--- config.mk ---
export PLATFORM = ihp-sg13g2
export DESIGN_NAME = jk_sync_counter
export DESIGN_NICKNAME = d
export VERILOG_FILES = /design/src/rtl/jk_sync_counter.sv
export SDC_FILE = /design/constraint.sdc
export NUM_CORES = 1
export LEC_CHECK = 0
export BUFFER_PORTS_ARGS = -buffer_cell sg13g2_buf_2
export CAP_MARGIN = 0
export CORE_AREA = 25 25 88 91
export DETAILED_ROUTE_END_ITERATION = 10
export DIE_AREA = 0 0 113 116
export PLACE_DENSITY = 0.48
export SYNTH_ARGS = -nofsm -noshare
export SYNTH_HDL_FRONTEND = slang
export SYNTH_SLANG_ARGS = --single-unit
--- constraint.sdc ---
create_clock -name CLK -period 0.8 [get_ports CLK]
set_input_delay 0.12 -clock CLK [delete_from_list [all_inputs] [get_ports CLK]]
set_output_delay 0.12 -clock CLK [all_outputs]
set_load 0.02 [all_outputs]
--- src/rtl/jk_sync_counter.sv ---
// jk_sync_counter: modulo-MODULUS up/down counter of toggle-mode JK stages; define JK_COUNTER_TC_REG_EN for a registered TC
module jk_sync_counter #(
  parameter int WIDTH   = 4,
  parameter int MODULUS = 10
) (
  input  logic             CLK,
  input  logic             not_RST,
  input  logic             EN,
  input  logic             UP,
  input  logic             LOAD,
  input  logic [WIDTH-1:0] D,
  output logic [WIDTH-1:0] Q,
  output logic [WIDTH-1:0] not_Q,
  output logic             TC
);
  localparam logic [WIDTH:0]   MOD = (WIDTH+1)'(MODULUS);
  localparam logic [WIDTH-1:0] MAX = WIDTH'(MODULUS - 1);
  logic [WIDTH-1:0] q_q, q_d, cnt, toggle, jk_next;
  logic             oor;
  // arithmetic next state, then JK excitation (J=K=toggle) per stage derived from it
  always_comb begin
    oor     = {1'b0, q_q} >= MOD;
    cnt     = oor ? '0 : UP ? ((q_q == MAX) ? '0 : q_q + 1'b1) : ((q_q == '0) ? MAX : q_q - 1'b1);
    q_d     = LOAD ? (({1'b0, D} < MOD) ? D : MAX) : EN ? cnt : q_q;
    toggle  = q_d ^ q_q;
    jk_next = (toggle & ~q_q) | (~toggle & q_q);
  end
  // JK stage flops: each bit takes the JK toggle/hold result
  always_ff @(posedge CLK or negedge not_RST) begin
    if (!not_RST) q_q <= '0;
    else q_q <= jk_next;
  end
  assign Q     = q_q;
  assign not_Q = ~q_q;
`ifdef JK_COUNTER_TC_REG_EN
  logic tc_q, tc_d;
  // registered TC looks at the value Q takes at this edge
  always_comb begin
    tc_d = UP ? (q_d == MAX) : (q_d == '0);
  end
  // TC flop, cleared by reset
  always_ff @(posedge CLK or negedge not_RST) begin
    if (!not_RST) tc_q <= 1'b0;
    else tc_q <= tc_d;
  end
  assign TC = tc_q;
`else
  assign TC = EN & ~LOAD & (UP ? (q_q == MAX) : (q_q == '0));
`endif
endmodule

==> results of run 1 <==
repair_timing:
| action | 4_1_cts | 5_1_grt |
|---|---|---|
| setup buffers | 3 | 2 |
| gates resized for setup | 2 | 3 |
| pin swaps | 8 | 5 |
| hold buffers | 0 | 0 |
| setup endpoints to repair | 5 | 6 |
synth_stat cells, drive strengths merged, types with 2 or more instances:
master / n / area share [%]
buf: 2 / 8.7
nor3: 2 / 3.7
nor2: 2 / 2.1
nor2b: 2 / 2.6
a221oi: 2 / 4.2
a21oi: 5 / 6.6
nand2b: 5 / 6.6
nor4: 2 / 3.1
dfrbpq: 4 / 28
nand3: 6 / 7.9
inv: 7 / 5.8
o21ai: 5 / 6.6
cells by family after synthesis:
family          count (synthesis)  share of synthesized area [%]
compound gates                 14                           20.7
xor+xnor                        1                           2.10
buf+inv                         9                           14.4
flops                           4                           28.3
simple gates                   24                           34.4
power by group through the flow:
stage | clock [µW] | combinational, µW | sequential, µW
global route | 131 | 274 | 324
finish | 120 | 245 | 321
CTS | 122 | 240 | 321
floorplan | 0 | 125 | 331
global placement | 0 | 230 | 322
detailed placement | 0 | 229 | 322
layer usage:
layer   vias up  share of wire, %  global-route usage (%)
Metal3        6                36                    2.86
Metal1      265                 -                       -
Metal5        -                 0                       0
Metal2      226                62                    6.29
Metal4        0               1.9                       0
layout make-up:
type	instances	area, µm²
repair buffers	38	334
flip-flops and latches	4	201
fillers	303	2990
clock buffers	3	27.2
inverters	7	39.9
multi-input cells	39	417
worst register-to-register path: stages (launching register included):
cell	delay, ps
dfrbpq_2	220
xor2_1	120
a21o_1	120
nand3_1	100
a221oi_1	160
how the worst max path moves through the flow:
stage | start | to | slack (ps) | depth (start not counted)
3_3_place_gp | Q[0] | Q[3] | -70 | 4
5_1_grt | Q[0] | TC | -120 | 4
4_1_cts | Q[3] | TC | -70 | 4
6_report | Q[0] | TC | -60 | 4
3_5_place_dp | Q[0] | Q[3] | -70 | 4
2_1_floorplan | Q[0] | Q[3] | -40 | 5
stage by stage:
| step | setup slack, ps | area (µm²) | util (%) | power (µW) |
|---|---|---|---|---|
| floorplan | -35.8 | 706 | - | 456 |
| global placement | -70.6 | 938 | 23.4 | 553 |
| detailed placement | -67.1 | 938 | 23.4 | 552 |
| CTS | -71.4 | 1000 | 24.9 | 683 |
| global route | -119 | 1020 | 25.4 | 728 |
| finish | -60.6 | 1020 | 25.4 | 686 |
==> results.tsv, run 1 <==
metric	value	unit
maximum operating frequency	1.16	GHz
number of well-tap cells placed	0	
clock root buffer master	buf_2	
number of maximum-capacitance constraint violations	0	
Final Cycle Share	108	%
clock transition at the registers of the reported paths	30	ps
violation count after the first detailed-route iteration	54	
summed negative setup slack over all endpoints	-218	ps
Clock Sink Count	4	
max-fanout violation count	0	
number of nets in the synthesized netlist	61	
type of destination of the critical path	output port	
Worst Tran Pin Value	141	ps
remaining routing DRC violations	0	
Synth Area per Inst	13.3	µm²
unrepaired setup endpoints after global routing	yes	
number of warnings reported in the yosys synthesis log	1	
Critical Path AT	740	ps
Routed Metal2 length	1250	µm
cell family with most CP delay	simple AND/OR/NAND/NOR gates	
fraction of power spent switching nets	28.3	%
distinct cell type count of the synthesized netlist	23	
final wirelength	2010	µm
routed wl Metal4	39	µm
clock latency of the later-clocked register in the worst-skew pair	130	ps
class of the tightest hold or removal check	in2async	
GRT Total Usage	2.20	%
maximum count of clock buffers along a single path	2	
Clock Power Share	17.5	%
violations in the final reports	negative setup slack	
result of the run	complete, but fails checks	
vias in the first global route	494	
flip-flop count of the largest register, all copies and words added	4	
critical path launch point type	register	
cell type of the slowest stage on the worst timing path	dfrbpq_2	
Synth-to-Final Area Change	47.5	%
number of vias in the routed layout	497	
Metal3 layer wire length in the routed design	723	µm
most frequent standard cell in the layout excluding fill and tap cells	buf_2	
internal reg-to-reg setup slack	-60	ps
Gate power share	35.7	%
die height	116	µm
core outline area	0.00401	mm²
Die X	113	µm
depth of the worst register-to-register path	4	
commonest cells after routing, fill and taps aside	buf_2, buf_1, inv_1, nand3_1	
leakage power	0.188	µW
non-filler instance count after layout	91	
origin of the critical flop-to-flop path	Q[0]	
endpoints failing hold	0	
count of buffers inserted at the top-level ports	17	
Post-DRT Antenna Nets	0	
number of antenna violations at the first check in global routing	0	
HPWL after detailed placement	1670	µm
chain of cells forming the critical path	nand3_1 -> nor2b_1 -> nor4_2 -> buf_2	
Top-Level Pins	18	
worst path buffer plus inverter count	1	
power density normalized to cell area	672	mW/mm²
Via density	5.46	
number of slew-limit violations in the final report	0	
cell count after synthesis	52	
fraction of layout cells with a size suffix above 1	37.4	%
initial standard-cell utilization of the core	17.2	%
share of the yosys chip area belonging to registers	28.3	%
placer congestion estimate	0.493	
average wire length per cell after detail routing	22.1	µm
Required @ worst endpoint	680	ps
post-route clock skew	1.64	ps
shortest clock period the worst path allows after layout	861	ps
number of antenna cells inserted	0	
net switching power figure	194	µW
sequential share of power	46.8	%
first-pass GRT wire length	3180	µm
Die ar.	0.0131	mm²
worst vdd rail ir drop	0.631	mV
Hold WS	188	ps
number of levels the H-tree was split into	1	
Final Setup Violations	5	
max incr delay on CP	220	ps
slew margin rel.	94.4	%
most frequently used flop master after synthesis	dfrbpq_1	
Worst Path Class, Setup	reg2out	
worst flop-to-flop path endpoint	Q[3]	
largest net degree at the start of global routing	8	
CTS tree	built	
final worst slack	-60.6	ps
total instance count after detailed placement	83	
CP max FO	6	
net count reported at finish	102	
total internal power	491	µW
Inserted Clock Buffers	3	
flops & latches, synth	4	
length of the first detailed-routing pass in iterations	4	
total overflow reported by the global router	0	
netlist area before placement	691	µm²
std cell rows	17	
No activity file was read; power rests on OpenSTA's default activity.
==> run 2: changes to the inputs <==
--- a/config.mk
+++ b/config.mk
@@ -7,10 +7,12 @@
 export LEC_CHECK = 0
 export BUFFER_PORTS_ARGS = -buffer_cell sg13g2_buf_2
 export CAP_MARGIN = 0
+export CELL_PAD_IN_SITES_DETAIL_PLACEMENT = 0
+export CELL_PAD_IN_SITES_GLOBAL_PLACEMENT = 2
 export CORE_AREA = 25 25 88 91
 export DETAILED_ROUTE_END_ITERATION = 10
 export DIE_AREA = 0 0 113 116
-export PLACE_DENSITY = 0.48
+export PLACE_DENSITY = 0.68
 export SYNTH_ARGS = -nofsm -noshare
 export SYNTH_HDL_FRONTEND = slang
 export SYNTH_SLANG_ARGS = --single-unit
==> run 2 against run 1 <==
- hold slack barely moved
- via count shrank 3.6%
- total power rose by 3.2%
- maximum frequency shrank 0.69%
- clock power hardly changed
- cell count grew 1.1%
- the run still ends with negative setup slack unresolved
- largest cell class unchanged
- setup slack got worse by 6.0 ps
- sequential share of layout area is 0.37 points lower
- core utilization rose by 0.72 points
==> results.tsv, run 2 (synthesis gave the netlist of run 1 again) <==
metric	value	unit	change
number of levels the H-tree was split into	1		unchanged
GRT Total Usage	2.36	%	+0.16 points
number of well-tap cells placed	0		unchanged
number of vias in the routed layout	479		-3.6%
Critical Path AT	750	ps	about the same
type of destination of the critical path	output port		
shortest clock period the worst path allows after layout	867	ps	+6.01 ps
clock transition at the registers of the reported paths	30	ps	about the same
clock latency of the later-clocked register in the worst-skew pair	140	ps	about the same
Top-Level Pins	18		unchanged
Clock Power Share	17.4	%	about the same
final worst slack	-66.6	ps	-6.01 ps
post-route clock skew	3.11	ps	+1.47 ps
core outline area	0.00401	mm²	unchanged
final core utilization	26.2	%	+0.72 points
max-fanout violation count	0		unchanged
Gate power share	36.8	%	+1.1 points
total overflow reported by the global router	0		unchanged
number of buffers inserted for hold repair after clock tree synthesis	0		unchanged
depth of the worst register-to-register path	6		+2
most frequent standard cell in the layout excluding fill and tap cells	buf_2		
clock root buffer master	buf_2		
vias in the first global route	524		+6.1%
origin of the critical flop-to-flop path	Q[3]		
area occupied by multi-input gates	423	µm²	+1.3%
count of buffers inserted at the top-level ports	17		unchanged
result of the run	complete, but fails checks		
number of maximum-capacitance constraint violations	0		unchanged
maximum count of clock buffers along a single path	2		unchanged
Required @ worst endpoint	680	ps	about the same
first-pass GRT wire length	3350	µm	+5.2%
largest net degree at the start of global routing	9		+1
critical path startpoint	Q[0]		
length of the first detailed-routing pass in iterations	3		-1
final wirelength	2170	µm	+8.1%
net count reported at finish	103		+0.98%
summed negative setup slack over all endpoints	-142	ps	+76.5 ps
power density normalized to cell area	675	mW/mm²	+0.34%
sequential cell area in the final layout	203	µm²	+0.90%
CP max FO	6		unchanged
violations in the final reports	negative setup slack		
net switching power figure	203	µW	+4.7%
placer congestion estimate	0.528		+7.1%
Final Setup Violations	5		unchanged
Die ar.	0.0131	mm²	unchanged
number of slew-limit violations in the final report	0		unchanged
Post-DRT Antenna Nets	0		unchanged
CTS tree	built		
total instance count after detailed placement	81		-2.4%
Synth-to-Final Area Change	51.7	%	
sequential share of power	45.8	%	-1.0 points
average wire length per cell after detail routing	23.6	µm	+6.9%
routed wl Metal4	8	µm	-79%
Final Cycle Share	108	%	+0.75 points
worst vdd rail ir drop	2.20	mV	+250%
maximum operating frequency	1.15	GHz	-0.69%
number of antenna violations at the first check in global routing	0		unchanged
Via density	5.21		-4.7%
total power after layout	708	µW	+3.2%
HPWL after detailed placement	1730	µm	+3.3%
class of the tightest hold or removal check	in2async		
Clock Sink Count	4		unchanged
die height	116	µm	unchanged
initial standard-cell utilization of the core	17.2	%	unchanged
Die X	113	µm	unchanged
Worst Path Class, Setup	reg2out		
commonest cells after routing, fill and taps aside	buf_2, buf_1, inv_1, nand3_1		
remaining routing DRC violations	0		unchanged
critical path launch point type	register		
fraction of layout cells with a size suffix above 1	37.0	%	-0.41 points
Metal3 layer wire length in the routed design	907	µm	+25%
total internal power	504	µW	+2.6%
Inserted Clock Buffers	3		unchanged
Worst Tran Pin Value	144	ps	+2.78 ps
endpoints failing hold	0		unchanged
number of antenna cells inserted	0		unchanged
non-filler instance count after layout	92		+1.1%
fraction of power spent switching nets	28.7	%	+0.41 points
std cell rows	17		unchanged
leakage power	0.187	µW	-0.49%
violation count after the first detailed-route iteration	19		-65%
flip-flop count of the largest register, all copies and words added	4		unchanged
slew margin rel.	94.3	%	-0.11 points
Hold WS	187	ps	-0.430 ps
filler cell count	301		-0.66%
Routed Metal2 length	1260	µm	+0.72%
unrepaired setup endpoints after global routing	yes		
## run 2: cell types whose count changed in the layout (fill, tap and decap cells not counted), sizes merged
| cell | delta |
|---|---|
| buf | +1 |
## run 2: worst max-delay path, cell delays in order, from the launching register on
cell	delay, ps
dfrbpq_2	230
nand3_1	80
nor2b_1	90
nor4_2	80
buf_2	130
## run 2: area by class of cell
cell class              instances  area share [%]
flip-flops and latches          4            19.4
inverters                       7            4.15
repair buffers                 39            33.6
multi-input cells              39            40.3
clock buffers                   3            2.60
## run 2: timing repair
action | 4_1_cts | 5_1_grt
endpoints found under the setup margin | 6 | 7
pin swaps | 12 | 4
gates resized for setup | 3 | 4
setup buffers | 7 | 1
## run 2: metal layers
metal	part of all wire [%]	GRT usage (%)	up-vias
Metal3	42	3.89	2
Metal4	0.37	0	0
Metal5	0	0	-
Metal2	58	5.70	210
Metal1	-	-	267
## run 2: final timing paths
kind | slack [ps] | end
worst max-delay path | -70 | TC
worst min-delay path | 190 | Q[1]
worst max register to register | -40 | Q[2]
worst min register to register | 420 | Q[3]
max in group asynchronous | 590 | Q[2]
min in group CLK | 190 | Q[1]
## run 2: metrics by stage
stage / setup slack [ps] / cell area, µm²
after floorplan: -35.8 / 706
after global placement: -133 / 936
after detailed placement: -103 / 936
after CTS: -78.5 / 1030
after global routing: -114 / 1050
final: -66.6 / 1050
## run 2: power by group through the flow
| stage | logic, µW | clock network [µW] | registers [µW] |
|---|---|---|---|
| finish | 260 | 123 | 324 |
| CTS | 257 | 127 | 323 |
| floorplan | 125 | 0 | 331 |
| global route | 289 | 141 | 328 |
| detailed placement | 234 | 0 | 325 |
| global placement | 233 | 0 | 326 |
==> run 3: changes to the inputs <==
--- a/config.mk
+++ b/config.mk
@@ -12,7 +12,7 @@
 export CORE_AREA = 25 25 88 91
 export DETAILED_ROUTE_END_ITERATION = 10
 export DIE_AREA = 0 0 113 116
-export PLACE_DENSITY = 0.68
+export PLACE_DENSITY_LB_ADDON = 0.1
 export SYNTH_ARGS = -nofsm -noshare
 export SYNTH_HDL_FRONTEND = slang
 export SYNTH_SLANG_ARGS = --single-unit
==> run 3 against run 2 <==
- the run still ends with negative setup slack unresolved
- register-to-register slack worse by 60 ps
- via count unchanged
- die area unchanged
- routed wire length down 3.1%
- maximum frequency down 4.2%
- cell count unchanged
- non-clock buffer count down 1
- critical path depth up 4
- cell area up 11%
==> results.tsv, run 3 (synthesis gave the netlist of run 1 again) <==
metric	value	unit	change
critical path launch point type	register		
fraction of layout cells with a size suffix above 1	43.5	%	+6.5 points
maximum count of clock buffers along a single path	2		unchanged
slew margin rel.	94.7	%	+0.49 points
post-route clock skew	1.43	ps	-1.68 ps
power density normalized to cell area	680	mW/mm²	+0.85%
clock root buffer master	buf_2		
total instance count after detailed placement	83		+2.5%
endpoints failing hold	0		unchanged
worst vdd rail ir drop	2.15	mV	-2.3%
Via density	5.21		unchanged
class of the tightest hold or removal check	in2async		
Final Cycle Share	113	%	+4.7 points
unrepaired setup endpoints after global routing	yes		
sequential share of power	40.6	%	-5.2 points
CP max FO	3		-3
std cell rows	17		unchanged
leakage power	0.184	µW	-1.2%
max-fanout violation count	0		unchanged
number of well-tap cells placed	0		unchanged
placer congestion estimate	0.490		-7.2%
average wire length per cell after detail routing	22.9	µm	-3.1%
number of maximum-capacitance constraint violations	0		unchanged
Synth-to-Final Area Change	67.7	%	
commonest cells after routing, fill and taps aside	buf_2, buf_1, buf_8		
area occupied by multi-input gates	426	µm²	+0.86%
Metal2 track demand over resource in global routing	5.38	%	-0.32 points
max incr delay on CP	200	ps	-30 ps
internal reg-to-reg setup slack	-100	ps	-60 ps
length of the first detailed-routing pass in iterations	4		+1
initial standard-cell utilization of the core	17.2	%	unchanged
largest net degree at the start of global routing	8		-1
number of slew-limit violations in the final report	0		unchanged
number of vias in the routed layout	479		unchanged
total power after layout	789	µW	+11%
Hold WS	184	ps	-3.02 ps
core outline area	0.00401	mm²	unchanged
fraction of power spent switching nets	27.3	%	-1.5 points
total internal power	574	µW	+14%
number of levels the H-tree was split into	1		unchanged
net count reported at finish	102		-0.97%
first-pass GRT wire length	3270	µm	-2.4%
Critical Path AT	920	ps	+170 ps
final core utilization	28.9	%	+2.8 points
Metal3 GRT Util	4.00	%	+0.11 points
clock transition at the registers of the reported paths	30	ps	about the same
flip-flop count of the largest register, all copies and words added	4		unchanged
shortest clock period the worst path allows after layout	904	ps	+37.6 ps
remaining routing DRC violations	0		unchanged
most frequent standard cell in the layout excluding fill and tap cells	buf_2		
vias in the first global route	538		+2.7%
Required @ worst endpoint	810	ps	+130 ps
Clock Power Share	18.4	%	+1.0 points
number of antenna cells inserted	0		unchanged
Clock Sink Count	4		unchanged
GRT Total Usage	2.32	%	-0.039 points
chain of cells forming the critical path	buf_1 -> buf_8 -> inv_2 -> buf_8 -> and2_1 -> buf_1 -> o21ai_1 -> nand3_1		
Worst Path Class, Setup	reg2reg		
Die ar.	0.0131	mm²	unchanged
final worst slack	-104	ps	-37.6 ps
die height	116	µm	unchanged
summed negative setup slack over all endpoints	-338	ps	-197 ps
grt peak-use layer	Metal2		
clock latency of the later-clocked register in the worst-skew pair	140	ps	about the same
cell type of the slowest stage on the worst timing path	dfrbpq_2		
result of the run	complete, but fails checks		
Inserted Clock Buffers	3		unchanged
total overflow reported by the global router	0		unchanged
Worst Tran Pin Value	132	ps	-12.3 ps
violation count after the first detailed-route iteration	34		+15
Die X	113	µm	unchanged
global-route Metal4 utilization	0	%	unchanged
number of antenna violations at the first check in global routing	0		unchanged
sequential cell area in the final layout	203	µm²	unchanged
CTS tree	built		
HPWL after detailed placement	1780	µm	+2.9%
Gate power share	41.0	%	+4.2 points
final wirelength	2110	µm	-3.1%
Final Setup Violations	5		unchanged
Post-DRT Antenna Nets	0		unchanged
violations in the final reports	negative setup slack		
count of buffers inserted at the top-level ports	17		unchanged
net switching power figure	215	µW	+5.9%
non-filler instance count after layout	92		unchanged
maximum operating frequency	1.11	GHz	-4.2%
filler cell count	294		-2.3%
Top-Level Pins	18		unchanged
type of destination of the critical path	register		
## run 3: changes by cell type in the layout (fill, tap and decap cells not counted)
| cell | change |
|---|---|
| buf_1 | -5 |
| buf_2 | -2 |
| buf_8 | +7 |
| inv_2 | +1 |
| inv_4 | -1 |
| nor2b_1 | -1 |
| nor2b_2 | +1 |
## run 3: worst paths after layout
check / cells after the start / end / from
worst max-delay path: 8 / Q[2] / Q[3]
worst min-delay path: 1 / Q[3] / not_RST
worst max register to register: 8 / Q[2] / Q[3]
worst min register to register: 4 / Q[1] / Q[2]
max in group asynchronous: 1 / Q[1] / not_RST
min in group CLK: 3 / Q[1] / D[1]
## run 3: per-stage QoR
step                setup WS [ps]  cell area (µm²)
detailed placement          -28.4              922
global route                 -165             1160
floorplan                   -35.8              706
finish                       -104             1160
CTS                          -108             1020
global placement            -94.6              922
## run 3: timing repair
item,CTS,global route
resized for setup,7,14
hold buffers,0,0
gates cloned,0,0
setup endpoints to repair,6,11
pin swaps,4,8
setup buffers,4,1
hold endpoints to repair,0,0
## run 3: metal layers
layer | routed length, µm | vias up
Metal3 | 918 | 8
Metal2 | 1160 | 203
Metal4 | 23 | 0
Metal5 | 0 | -
Metal1 | - | 268
## run 3: power by group through the flow
stage | registers (µW) | clock network, µW | logic [µW]
floorplan | 331 | 0 | 125
global placement | 319 | 0 | 232
detailed placement | 319 | 0 | 225
CTS | 317 | 147 | 253
global route | 323 | 166 | 354
finish | 320 | 146 | 323
## run 3: critical path: cells and delay by family, from the launching register on
kind / cells / cell delay, ps
AOI/OAI and AO/OA: 1 / 90
DFF: 1 / 200
buffers and inverters: 5 / 340
and+or+nand+nor: 2 / 150
## run 3: final cells by class
cell class                 instances  area share, %
timing repair buffer              38           39.3
multi-input combinational         39           36.8
sequential                         4           17.5
inverter                           7           3.44
clock buffer                       4           2.97
